--- src/rtl/writeback_arbiter.sv ---
// -----------------------------------------------------------------------------
// writeback_arbiter
// Merges register-file writes from the single-cycle ALU (port A, never stalled,
// absolute priority) and the long-latency load/multiply unit (port B, queued)
// onto the single register-file write port. Address 0 is discarded on both
// ports. A combinational hazard query reports pending writes to decode.
//
// Optional feature macro: WB_BYPASS_EN
//   defined   : an accepted B goes straight to the output register when the
//               queue is empty and A is not writing (latency 1).
//   undefined : every accepted B passes through the queue (latency >= 2).
//
// Ports:
//   iClk, iRst_n                 clock, asynchronous active-low reset
//   iValidA/iAddrA/iDataA        ALU result (no backpressure)
//   iValidB/iAddrB/iDataB        long-latency result, accepted when oReadyB
//   oReadyB                      registered port B accept
//   oEnWrite/oAddrWrite/oDataWrite  registered register-file write port
//   oCount                       queue occupancy
//   iQueryAddr/oQueryHit         decode hazard query (combinational hit)
// -----------------------------------------------------------------------------
module writeback_arbiter #(
  parameter int unsigned DATA_WIDTH = 32,
  parameter int unsigned ADDR_WIDTH = 5,
  parameter int unsigned FIFO_DEPTH = 4
) (
  input  logic                          iClk,
  input  logic                          iRst_n,
  input  logic                          iValidA,
  input  logic [ADDR_WIDTH-1:0]         iAddrA,
  input  logic [DATA_WIDTH-1:0]         iDataA,
  input  logic                          iValidB,
  input  logic [ADDR_WIDTH-1:0]         iAddrB,
  input  logic [DATA_WIDTH-1:0]         iDataB,
  output logic                          oReadyB,
  output logic                          oEnWrite,
  output logic [ADDR_WIDTH-1:0]         oAddrWrite,
  output logic [DATA_WIDTH-1:0]         oDataWrite,
  output logic [$clog2(FIFO_DEPTH):0]   oCount,
  input  logic [ADDR_WIDTH-1:0]         iQueryAddr,
  output logic                          oQueryHit
);

  localparam int unsigned PTR_W = $clog2(FIFO_DEPTH);
  localparam int unsigned CNT_W = PTR_W + 1;

  // Queue storage and control
  logic [ADDR_WIDTH-1:0] r_mem_addr [FIFO_DEPTH];
  logic [DATA_WIDTH-1:0] r_mem_data [FIFO_DEPTH];
  logic [PTR_W-1:0]      r_wr_ptr;
  logic [PTR_W-1:0]      r_rd_ptr;
  logic [CNT_W-1:0]      r_count;
  logic                  r_ready_b;

  // Output register
  logic                  r_en_write;
  logic [ADDR_WIDTH-1:0] r_addr_write;
  logic [DATA_WIDTH-1:0] r_data_write;

  logic                  w_take_a;
  logic                  w_b_valid;
  logic                  w_empty;
  logic                  w_pop;
  logic                  w_push;
  logic                  w_bypass;
  logic [CNT_W-1:0]      w_count_next;
  logic                  w_fifo_hit;

  // Request qualification; address 0 requests are consumed and dropped
  assign w_take_a  = iValidA && (iAddrA != '0);
  assign w_b_valid = iValidB && r_ready_b && (iAddrB != '0);
  assign w_empty   = (r_count == '0);
  assign w_pop     = !w_take_a && !w_empty;

`ifdef WB_BYPASS_EN
  assign w_bypass  = !w_take_a && w_empty && w_b_valid;
`else
  assign w_bypass  = 1'b0;
`endif

  assign w_push       = w_b_valid && !w_bypass;
  assign w_count_next = r_count + CNT_W'(w_push) - CNT_W'(w_pop);

  // Queue pointers, occupancy and registered ready
  always_ff @(posedge iClk or negedge iRst_n) begin
    if (!iRst_n) begin
      r_wr_ptr  <= '0;
      r_rd_ptr  <= '0;
      r_count   <= '0;
      r_ready_b <= 1'b0;
    end else begin
      if (w_push) r_wr_ptr <= r_wr_ptr + PTR_W'(1);
      if (w_pop)  r_rd_ptr <= r_rd_ptr + PTR_W'(1);
      r_count   <= w_count_next;
      // Looks at the post-edge occupancy, so a pop on a full queue only
      // re-opens the port from the following cycle.
      r_ready_b <= (w_count_next < CNT_W'(FIFO_DEPTH));
    end
  end

  // Queue payload storage (contents are don't-care when not counted)
  always_ff @(posedge iClk) begin
    if (w_push) begin
      r_mem_addr[r_wr_ptr] <= iAddrB;
      r_mem_data[r_wr_ptr] <= iDataB;
    end
  end

  // Output register: A first, then queue head, then (optional) bypassed B
  always_ff @(posedge iClk or negedge iRst_n) begin
    if (!iRst_n) begin
      r_en_write   <= 1'b0;
      r_addr_write <= '0;
      r_data_write <= '0;
    end else if (w_take_a) begin
      r_en_write   <= 1'b1;
      r_addr_write <= iAddrA;
      r_data_write <= iDataA;
    end else if (w_pop) begin
      r_en_write   <= 1'b1;
      r_addr_write <= r_mem_addr[r_rd_ptr];
      r_data_write <= r_mem_data[r_rd_ptr];
    end else if (w_bypass) begin
      r_en_write   <= 1'b1;
      r_addr_write <= iAddrB;
      r_data_write <= iDataB;
    end else begin
      r_en_write   <= 1'b0;
    end
  end

  // Hazard scan over the occupied queue slots, oldest first
  always_comb begin
    w_fifo_hit = 1'b0;
    for (int unsigned i = 0; i < FIFO_DEPTH; i++) begin
      if ((CNT_W'(i) < r_count) &&
          (r_mem_addr[r_rd_ptr + PTR_W'(i)] == iQueryAddr)) begin
        w_fifo_hit = 1'b1;
      end
    end
  end

  assign oQueryHit  = (iQueryAddr != '0) &&
                      (w_fifo_hit || (r_en_write && (r_addr_write == iQueryAddr)));
  assign oReadyB    = r_ready_b;
  assign oEnWrite   = r_en_write;
  assign oAddrWrite = r_addr_write;
  assign oDataWrite = r_data_write;
  assign oCount     = r_count;

endmodule
--- config.mk ---
export PLATFORM = ihp-sg13g2
export DESIGN_NAME = writeback_arbiter
export DESIGN_NICKNAME = d
export VERILOG_FILES = /design/src/rtl/writeback_arbiter.sv
export SDC_FILE = /design/constraint.sdc
export NUM_CORES = 1
export LEC_CHECK = 0
export BUFFER_PORTS_ARGS = -buffer_cell sg13g2_buf_1
export CORE_MARGIN = 22
export CORE_UTILIZATION = 40
export CTS_CLUSTER_SIZE = 5
export DETAILED_ROUTE_END_ITERATION = 10
export HOLD_SLACK_MARGIN = 0.06
export SYNTH_ARGS = -nofsm -noshare
export SYNTH_HDL_FRONTEND = slang
export SYNTH_SLANG_ARGS = --single-unit
export TNS_END_PERCENT = 20
--- constraint.sdc ---
create_clock -name iClk -period 1.65 [get_ports iClk]
set_input_delay 0.33 -clock iClk [delete_from_list [all_inputs] [get_ports iClk]]
set_output_delay 0.33 -clock iClk [all_outputs]
set_load 0.03 [all_outputs]
==> reports/metrics.cfg, run 1 <==
[setup_path]
path_common_cell=buf_8
worstPathMaxFanout=7
reg2reg_to=oDataWrite[1]
crit_chain=buf_2 -> buf_8 -> mux4_1 -> xnor2_1 -> nand4_1 -> nor3_1 -> nor4_2 -> a21oi_2 -> buf_8
regToRegStartpoint=r_rd_ptr[0]
cp.required_ps=1320
crit_slowest_cell=dfrbpq_2
rrSetupSlack_ps=100
cp.arrival_ps=1600
worstSetupPathType=flop to output pin
cpPeakStageDelay_ps=220
ff2ff_path_depth=7
start_kind=flop
worst_setup_path_end_kind=output pin

[logic_synthesis]
synth_area_um2=17400
ys_seq_elements=194
yosys.area.top_type=dfrbpq_1
yosysUniqueCellTypes=35
yosys_warnings=1
synth_top_area_share_pct=54.7
synth_cells=672
synthFlopType=dfrbpq_1
yosysSeqAreaShare_pct=54.7
netlist_top_cells_area=dfrbpq_1 (55%), mux2_1 (15%), mux4_1 (11%)
syn_avg_cell_area_um2=25.9

[die]
die_x_um=252
core_um2=42500
die_h_um=252
start_util_pct=40.9
placementRows=54
fp.dieArea_um2=63700
num_io_pins=126
taps=0

[layout]
layout_common_cells=dfrbpq_1 (192), buf_1 (177), tiehi (148)
synthToLayoutAreaGrowth_pct=20.8
layout.area.seq_um2=9510
n_antenna_cell=0
final_layout_size_suffix_gt1_share_pct=11.3
fin_cells=1038
fin_nets=1121
utilization_pct=49.4
multiInputGateArea_um2=6850
fillers=2331
final_common_cell=dfrbpq_1

[hold_path]
worst_hold_path_type=primary input to flop
holdPathEnd=oAddrWrite[1]
min_from=iAddrA[1]
whs_path_depth=3

[sta]
post-route-min-period_ps=1930
finalCritPeriodShare_pct=117
slew_violations=0
fin_hold_ws_ps=128
finalSetupViolCount=1
setup_slack_ps=-284
final_hold_viol_count=0
drv_fanout=1
max_slew_margin_pct=85.2
timing.fmax_mhz=517
tightestPinTransition_ps=370
skew_ps=5.16
grt_setup_unrepaired=yes

[place]
pre_cts_slack_ps=-6.26
port_buffers=125
dp_hpwl_mm=23.4
gp_congestion=0.540
dp_cells=983

[route]
final_antenna_net_count=0
drt-total-wl_mm=31.0
firstDrtPassIters=4
avgRoutedWirePerCell_um=29.9
drtIter0Drc=231
drc_errors=0
viasPerCell=5.76
num_vias=5983

[grt]
grt_use_total_pct=6.53
antenna_found_initial=0
grt_max_degree=17
grt_pass1_wl_mm=47.9
grt_overflow=0
grt_pass1_vias=6721

[cts]
cts-root-buf=buf_8
insertion_delay_ps=370
clk_path_buf_depth=3
clk_pin_slew_ps=30
cts_htree_levels=5
cts_sinks=194
cts_tree=built
numCtsBuffers=49

[power]
p_leak_nw=1490
power_density_nw_per_um2=1050
ir_drop_mv=11.0

[outcome]
violations=fanout limit, setup timing
status=complete, but fails checks

[job]
cap_violations=0

-- cell type report --
class	instances	area share [%]
clock buffers	49	7.17
multi-input cells	419	32.7
inverters	4	0.112
flip-flops and latches	194	45.3
clock inverters	2	0.0519
repair buffers	222	9.59
tie cells	148	5.12
-- flip-flops by register name, summed over array words and instances, names as in the netlist --
signal,count
oReadyB,1
oEnWrite,1
oCount,3
oAddrWrite,5
r_mem_addr,20
r_mem_data,128
r_wr_ptr,2
r_rd_ptr,2
oDataWrite,32
-- metal layers --
layer	global-route usage, %	vias to the layer above	routed length [um]
Metal4	0	0	165
Metal1	-	3238	-
Metal2	16.1	2718	16900
Metal5	0	-	0
Metal3	10.6	27	14000
-- timing repair --
| item | 4_1_cts | 5_1_grt |
|---|---|---|
| pin swaps | 2 | 2 |
| gates cloned | 0 | 0 |
| endpoints found under the setup margin | 1 | 20 |
| hold buffers | 0 | 0 |
| gates resized for setup | 9 | 8 |
| setup buffers | 3 | 1 |
-- metrics by stage --
| step | total power, mW | cell area, um2 | TNS, ps |
|---|---|---|---|
| after floorplan | 16.3 | 18400 | 0 |
| after global placement | 17.6 | 19400 | -2.59 |
| after detailed placement | 17.7 | 19400 | -6.26 |
| after CTS | 22.2 | 20900 | -292 |
| after global routing | 23.1 | 21000 | -410 |
| final | 22.0 | 21000 | -284 |
-- power breakdown --
group          switching, mW  total, mW  internal [mW]
Combinational           2.93       7.13           4.21
Sequential             0.952       10.6           9.61
Clock                   1.46       4.34           2.88
-- how the worst max path moves through the flow --
stage	endpoint	depth (start not counted)	from
6_report	oQueryHit	9	r_rd_ptr[0]
3_5_place_dp	oQueryHit	8	r_rd_ptr[0]
2_1_floorplan	oQueryHit	8	r_rd_ptr[0]
3_3_place_gp	oQueryHit	8	r_rd_ptr[0]
4_1_cts	oQueryHit	8	r_rd_ptr[0]
5_1_grt	oQueryHit	8	r_rd_ptr[0]
-- critical path, delay by kind of cell (launching register included) --
kind                      cells  cell delay [ps]
and+or+nand+nor               3              350
buffers and inverters         3              280
DFF                           1              220
muxes                         1              220
xor gates and xnor gates      1               80
AOI/OAI and AO/OA             1               80
-- cell usage after synthesis, types with 2 or more instances --
| library cell | number |
|---|---|
| dfrbpq_1 | 194 |
| mux2_1 | 139 |
| a21oi_1 | 73 |
| mux4_1 | 52 |
| nor2b_1 | 37 |
| nor2_1 | 36 |
| xnor2_1 | 21 |
| buf_1 | 14 |
| buf_2 | 14 |
| buf_8 | 11 |
| xor2_1 | 11 |
| buf_16 | 10 |
| mux2_2 | 9 |
| nand2_1 | 8 |
| o21ai_1 | 6 |
| buf_4 | 5 |
| nor4_1 | 4 |
| inv_1 | 3 |
| nand4_1 | 3 |
| nor3_1 | 3 |
| a22oi_1 | 2 |
| nand3_1 | 2 |
| nor2_2 | 2 |
| nor2b_2 | 2 |
-- cells by family (layout without fill, tap and decap cells) --
| group | after synthesis | after routing | synth area share (%) |
|---|---|---|---|
| multiplexers | 200 | 200 | 26.9 |
| flip-flops | 194 | 194 | 54.7 |
| AND/OR/NAND/NOR | 104 | 104 | 5.28 |
| AO/OA/AOI/OAI | 83 | 83 | 4.41 |
| buffers and inverters | 58 | 277 | 5.97 |
| XOR/XNOR | 32 | 32 | 2.67 |
| other | 1 | 148 | 0.0418 |
(Power assumes the default switching activity.)
==> run 2, diff against run 1 <==
- CORE_UTILIZATION: 40 -> 55
- PLACE_DENSITY: unset -> 0.78
- clock period: 1.65 -> 2.2 ns (I/O delays scaled with it)
==> reports/metrics.cfg, run 2 (synthesis results as in run 1) <==
[power]
internal_power_mw=12.4  ; -26%
p_leak_nw=797  ; -47%
pwr-share-comb_pct=31.5  ; -0.9 points
ir_drop_mv=12.8  ; +16%
p_sw_share_pct=24.2  ; about the same
seq_power_share_pct=48.7  ; +0.8 points
switching_power_mw=3.96  ; -26%
power_density_nw_per_um2=794  ; -24%
clockPowerShare_pct=19.8  ; about the same

[sta]
skew_ps=6.06  ; +0.908 ps
slew_violations=0  ; unchanged
post-route-min-period_ps=2120
max_slew_margin_pct=80.9  ; -4.3 points
drv_fanout=1  ; unchanged
timing.fmax_mhz=472
finalCritPeriodShare_pct=96.3
finalSetupViolCount=0  ; -1
tightestPinTransition_ps=478  ; +109 ps
fin_hold_ws_ps=236  ; +108 ps
final_hold_viol_count=0  ; unchanged

[place]
gp_congestion=0.544  ; +0.67%
dp_hpwl_mm=22.8  ; -2.6%
port_buffers=125  ; unchanged
placed_area_um2=18900  ; -2.1%

[setup_path]
worst_setup_path_end_kind=output pin
ff2ff_path_depth=7  ; unchanged
worstSetupPathType=flop to output pin
cp.arrival_ps=1680  ; +80 ps
reg2reg_to=oDataWrite[0]
regToRegStartpoint=r_rd_ptr[0]
worstPathMaxFanout=8  ; +1
cp.required_ps=1760  ; +440 ps
start_kind=flop
rrSetupSlack_ps=510  ; +410 ps

[grt]
gr-usage-metal2_pct=20.2  ; +4.2 points
grt_pass1_wl_mm=45.5  ; -5.0%
antenna_found_initial=0  ; unchanged
metal4_usage_pct=0  ; unchanged
grt_max_degree=17  ; unchanged
top_usage_layer=Metal2
grt_pass1_vias=6439  ; -4.2%
grt_util_metal3_pct=13.2  ; +2.6 points
grt_overflow=0  ; unchanged
grt_use_total_pct=8.16  ; +1.6 points

[route]
avgRoutedWirePerCell_um=29.1  ; -2.6%
viasPerCell=5.75  ; -0.29%
num_vias=5885  ; -1.6%
drc_errors=0  ; unchanged
final_antenna_net_count=0  ; unchanged
drtIter0Drc=243  ; +5.2%
firstDrtPassIters=4  ; unchanged
drt-total-wl_mm=29.8  ; -3.9%

[layout]
largest_reg_flops=128  ; unchanged
synthToLayoutAreaGrowth_pct=18.4
final_common_cell=dfrbpq_1
fin_nets=1107  ; -1.2%
final_layout_size_suffix_gt1_share_pct=8.59  ; -2.7 points
fin_area_um2=20600  ; -1.9%
regMostFlops=r_mem_data
layout_common_cells=dfrbpq_1 (192), buf_1 (190), tiehi (148)
n_antenna_cell=0  ; unchanged

[outcome]
status=complete, but fails checks
violations=fanout limit

[hold_path]
whs_path_depth=3  ; unchanged
min_from=iDataA[7]
holdPathEnd=oDataWrite[7]
worst_hold_path_type=primary input to flop

[die]
placementRows=46  ; -15%
die_x_um=222  ; -12%
die_h_um=222  ; -12%
fp.dieArea_um2=49200  ; -23%
core_um2=30900  ; -27%
num_io_pins=126  ; unchanged
start_util_pct=56.3  ; +15 points
taps=0  ; unchanged

[cts]
cts_htree_levels=5  ; unchanged
clk_pin_slew_ps=30  ; about the same
clk_path_buf_depth=3  ; unchanged
insertion_delay_ps=380  ; about the same
cts_sinks=194  ; unchanged
cts-root-buf=buf_8
cts_tree=built
numCtsBuffers=49  ; unchanged

[job]
cap_violations=0  ; unchanged

-- run 2: cell count changes in the layout (fill, tap and decap cells not counted) --
| cell | previous run | this run |
|---|---|---|
| a21oi_1 | 72 | 73 |
| a21oi_2 | 2 | 1 |
| buf_1 | 177 | 190 |
| buf_2 | 18 | 10 |
| buf_4 | 8 | 4 |
| buf_8 | 52 | 37 |
| nor3_1 | 2 | 3 |
| nor3_2 | 1 | 0 |
-- run 2: metrics by stage --
step	setup WS (ps)	total power, mW	utilization (%)	setup TNS [ps]	instances
floorplan	497	12.2	-	0	819
global placement	238	13.0	61.4	0	967
detailed placement	269	13.1	61.4	0	967
CTS	17.9	16.4	66.4	0	1018
global route	-22.3	17.1	66.7	-22.3	1024
finish	80.7	16.3	66.7	0	1024
-- run 2: metal layers --
| layer | vias to the layer above | wire length [um] |
|---|---|---|
| Metal1 | 3205 | - |
| Metal2 | 2625 | 16100 |
| Metal3 | 55 | 13400 |
| Metal4 | 0 | 313 |
| Metal5 | - | 0 |
-- run 2: worst max path at each step --
stage | slack, ps | cells after the start | endpoint | startpoint
5_1_grt | -20 | 8 | oQueryHit | r_rd_ptr[0]
6_report | 80 | 8 | oQueryHit | r_rd_ptr[0]
3_3_place_gp | 240 | 7 | r_mem_data[1][10] | iAddrB[3]
4_1_cts | 20 | 8 | oQueryHit | r_rd_ptr[1]
3_5_place_dp | 270 | 8 | oQueryHit | r_rd_ptr[0]
2_1_floorplan | 500 | 7 | oQueryHit | iQueryAddr[3]
-- run 2: critical path, stage by stage (launching register included) --
cell	delay, ps
dfrbpq_2	240
buf_1	160
mux4_1	270
xnor2_1	90
nand4_1	130
nor3_1	100
nor4_1	70
a21oi_1	100
buf_2	140
-- run 2: area by class of cell --
cell class	count	area [um2]
clock buffer	49	1500
clock inverter	2	10.9
fill	1378	10300
inverter	4	23.6
multi-input combinational	419	6840
sequential	194	9510
tie	148	1070
timing repair buffer	208	1620
-- run 2: power groups by stage --
stage,registers (mW),clock network [mW],logic (mW)
2_1_floorplan,8.04,0,4.18
3_3_place_gp,7.96,0,5.01
3_5_place_dp,8.01,0,5.06
4_1_cts,7.98,3.26,5.12
5_1_grt,8.12,3.41,5.55
6_report,7.96,3.23,5.15
-- run 2: timing repair --
action                                  CTS  global route
hold buffers                              0             0
endpoints found under the setup margin    1             1
pin swaps                                 0             1
setup buffers                             0             6
resized for setup                         8             8
==> run 3, diff against run 2 <==
- RECOVER_POWER: unset -> 25
==> reports/metrics.cfg, run 3 (synthesis results as in run 1) <==
[outcome]
status=complete, but fails checks
violations=fanout limit

[place]
port_buffers=125  ; unchanged
dp_hpwl_mm=22.8  ; unchanged
pre_cts_slack_ps=269  ; unchanged
gp_congestion=0.544  ; unchanged

[setup_path]
rrSetupSlack_ps=500  ; about the same
start_kind=flop
cp.required_ps=1760  ; about the same
worstPathMaxFanout=8  ; unchanged
cp.arrival_ps=1680  ; about the same
worstSetupPathType=flop to output pin
worst_setup_path_end_kind=output pin

[cts]
cts_sinks=194  ; unchanged
clk_pin_slew_ps=30  ; about the same
clk_path_buf_depth=3  ; unchanged
numCtsBuffers=49  ; unchanged
cts_tree=built
cts-root-buf=buf_8
cts_htree_levels=5  ; unchanged
insertion_delay_ps=370  ; about the same

[layout]
layout_common_cells=dfrbpq_1 (192), buf_1 (190), tiehi (148)
largest_reg_flops=128  ; unchanged
final_layout_size_suffix_gt1_share_pct=8.11  ; -0.49 points
regMostFlops=r_mem_data
final_common_cell=dfrbpq_1
fin_nets=1107  ; unchanged
n_antenna_cell=0  ; unchanged
synthToLayoutAreaGrowth_pct=18.3

[power]
p_leak_nw=797  ; about the same
ir_drop_mv=12.8  ; about the same
power_density_nw_per_um2=794  ; about the same

[sta]
slew_violations=0  ; unchanged
finalCritPeriodShare_pct=96.5  ; +0.18 points
timing.fmax_mhz=471  ; -0.19%
setup_slack_ps=76.7  ; -3.98 ps
fin_hold_ws_ps=236  ; +0.0340 ps
final_hold_viol_count=0  ; unchanged
post-route-min-period_ps=2120  ; +3.98 ps
tightestPinTransition_ps=491  ; +12.9 ps
max_slew_margin_pct=80.4  ; -0.51 points
skew_ps=6.01  ; -0.0543 ps
drv_fanout=1  ; unchanged
finalSetupViolCount=0  ; unchanged

[die]
die_x_um=222  ; unchanged
die_h_um=222  ; unchanged
fp.dieArea_um2=49200  ; unchanged
start_util_pct=56.3  ; unchanged
taps=0  ; unchanged
placementRows=46  ; unchanged
num_io_pins=126  ; unchanged
core_um2=30900  ; unchanged

[route]
firstDrtPassIters=4  ; unchanged
drtIter0Drc=243  ; unchanged
wl_metal3_mm=13.4  ; about the same
viasPerCell=5.75  ; about the same
num_vias=5890  ; +0.085%
avgRoutedWirePerCell_um=29.1  ; about the same
drt-total-wl_mm=29.8  ; about the same
routed-wl-metal4_um=348  ; +11%
final_antenna_net_count=0  ; unchanged
wl_metal2_mm=16.1  ; -0.22%
drc_errors=0  ; unchanged

[grt]
grt_pass1_wl_mm=45.5  ; unchanged
grt_overflow=0  ; unchanged
antenna_found_initial=0  ; unchanged
grt_max_degree=17  ; unchanged
grt_use_total_pct=8.16  ; unchanged
grt_pass1_vias=6439  ; unchanged

[hold_path]
worst_hold_path_type=primary input to flop

[job]
cap_violations=0  ; unchanged

run 3: area by class of cell:
cell class / count / area, um2
Clock buffer: 49 / 1500
Multi-Input combinational cell: 419 / 6820
Tie cell: 148 / 1070
Sequential cell: 194 / 9510
Inverter: 4 / 23.6
Fill cell: 1382 / 10300
Timing Repair Buffer: 208 / 1620
Clock inverter: 2 / 10.9
run 3: worst paths after layout:
| kind | from | to | depth (start not counted) |
|---|---|---|---|
| setup / recovery | r_rd_ptr[0] | oQueryHit | 8 |
| hold / removal | iDataA[7] | oDataWrite[7] | 3 |
| setup reg to reg | r_rd_ptr[0] | oDataWrite[0] | 7 |
| hold reg to reg | r_wr_ptr[0] | r_wr_ptr[0] | 1 |
| max in group asynchronous | iRst_n | oDataWrite[3] | 3 |
| min in group asynchronous | iRst_n | oEnWrite | 1 |
run 3: what timing repair did:
item,in CTS,in global routing
hold buffers,0,0
gates resized for setup,8,8
endpoints found under the setup margin,1,1
pin swaps,0,1
setup buffers,0,6
run 3: layer usage:
layer	vias up	share of wire, %	global-route usage, %
Metal1	3205	-	-
Metal2	2621	54	20.2
Metal3	64	45	13.2
Metal4	0	1.2	0
Metal5	-	0	0
run 3: worst max-delay path: stages (launching register included):
cell,delay (ps)
dfrbpq_2,240
buf_1,170
mux4_1,270
xnor2_1,90
nand4_1,130
nor3_1,100
nor4_1,70
a21oi_1,100
buf_2,140
run 3: power breakdown:
part | switching, mW | internal, mW
registers | 0.752 | 7.21
logic | 2.13 | 3.01
clock network | 1.07 | 2.16
total | 3.95 | 12.4
run 3: metrics by stage:
stage | TNS (ps) | cell area, um2 | std cells | power [mW] | utilization [%]
3_5_place_dp | 0 | 18900 | 967 | 13.1 | 61.4
6_report | 0 | 20600 | 1024 | 16.3 | 66.6
2_1_floorplan | 0 | 18400 | 819 | 12.2 | -
4_1_cts | 0 | 20500 | 1018 | 16.4 | 66.4
3_3_place_gp | 0 | 18900 | 967 | 13.0 | 61.4
5_1_grt | -22.3 | 20600 | 1024 | 17.1 | 66.6
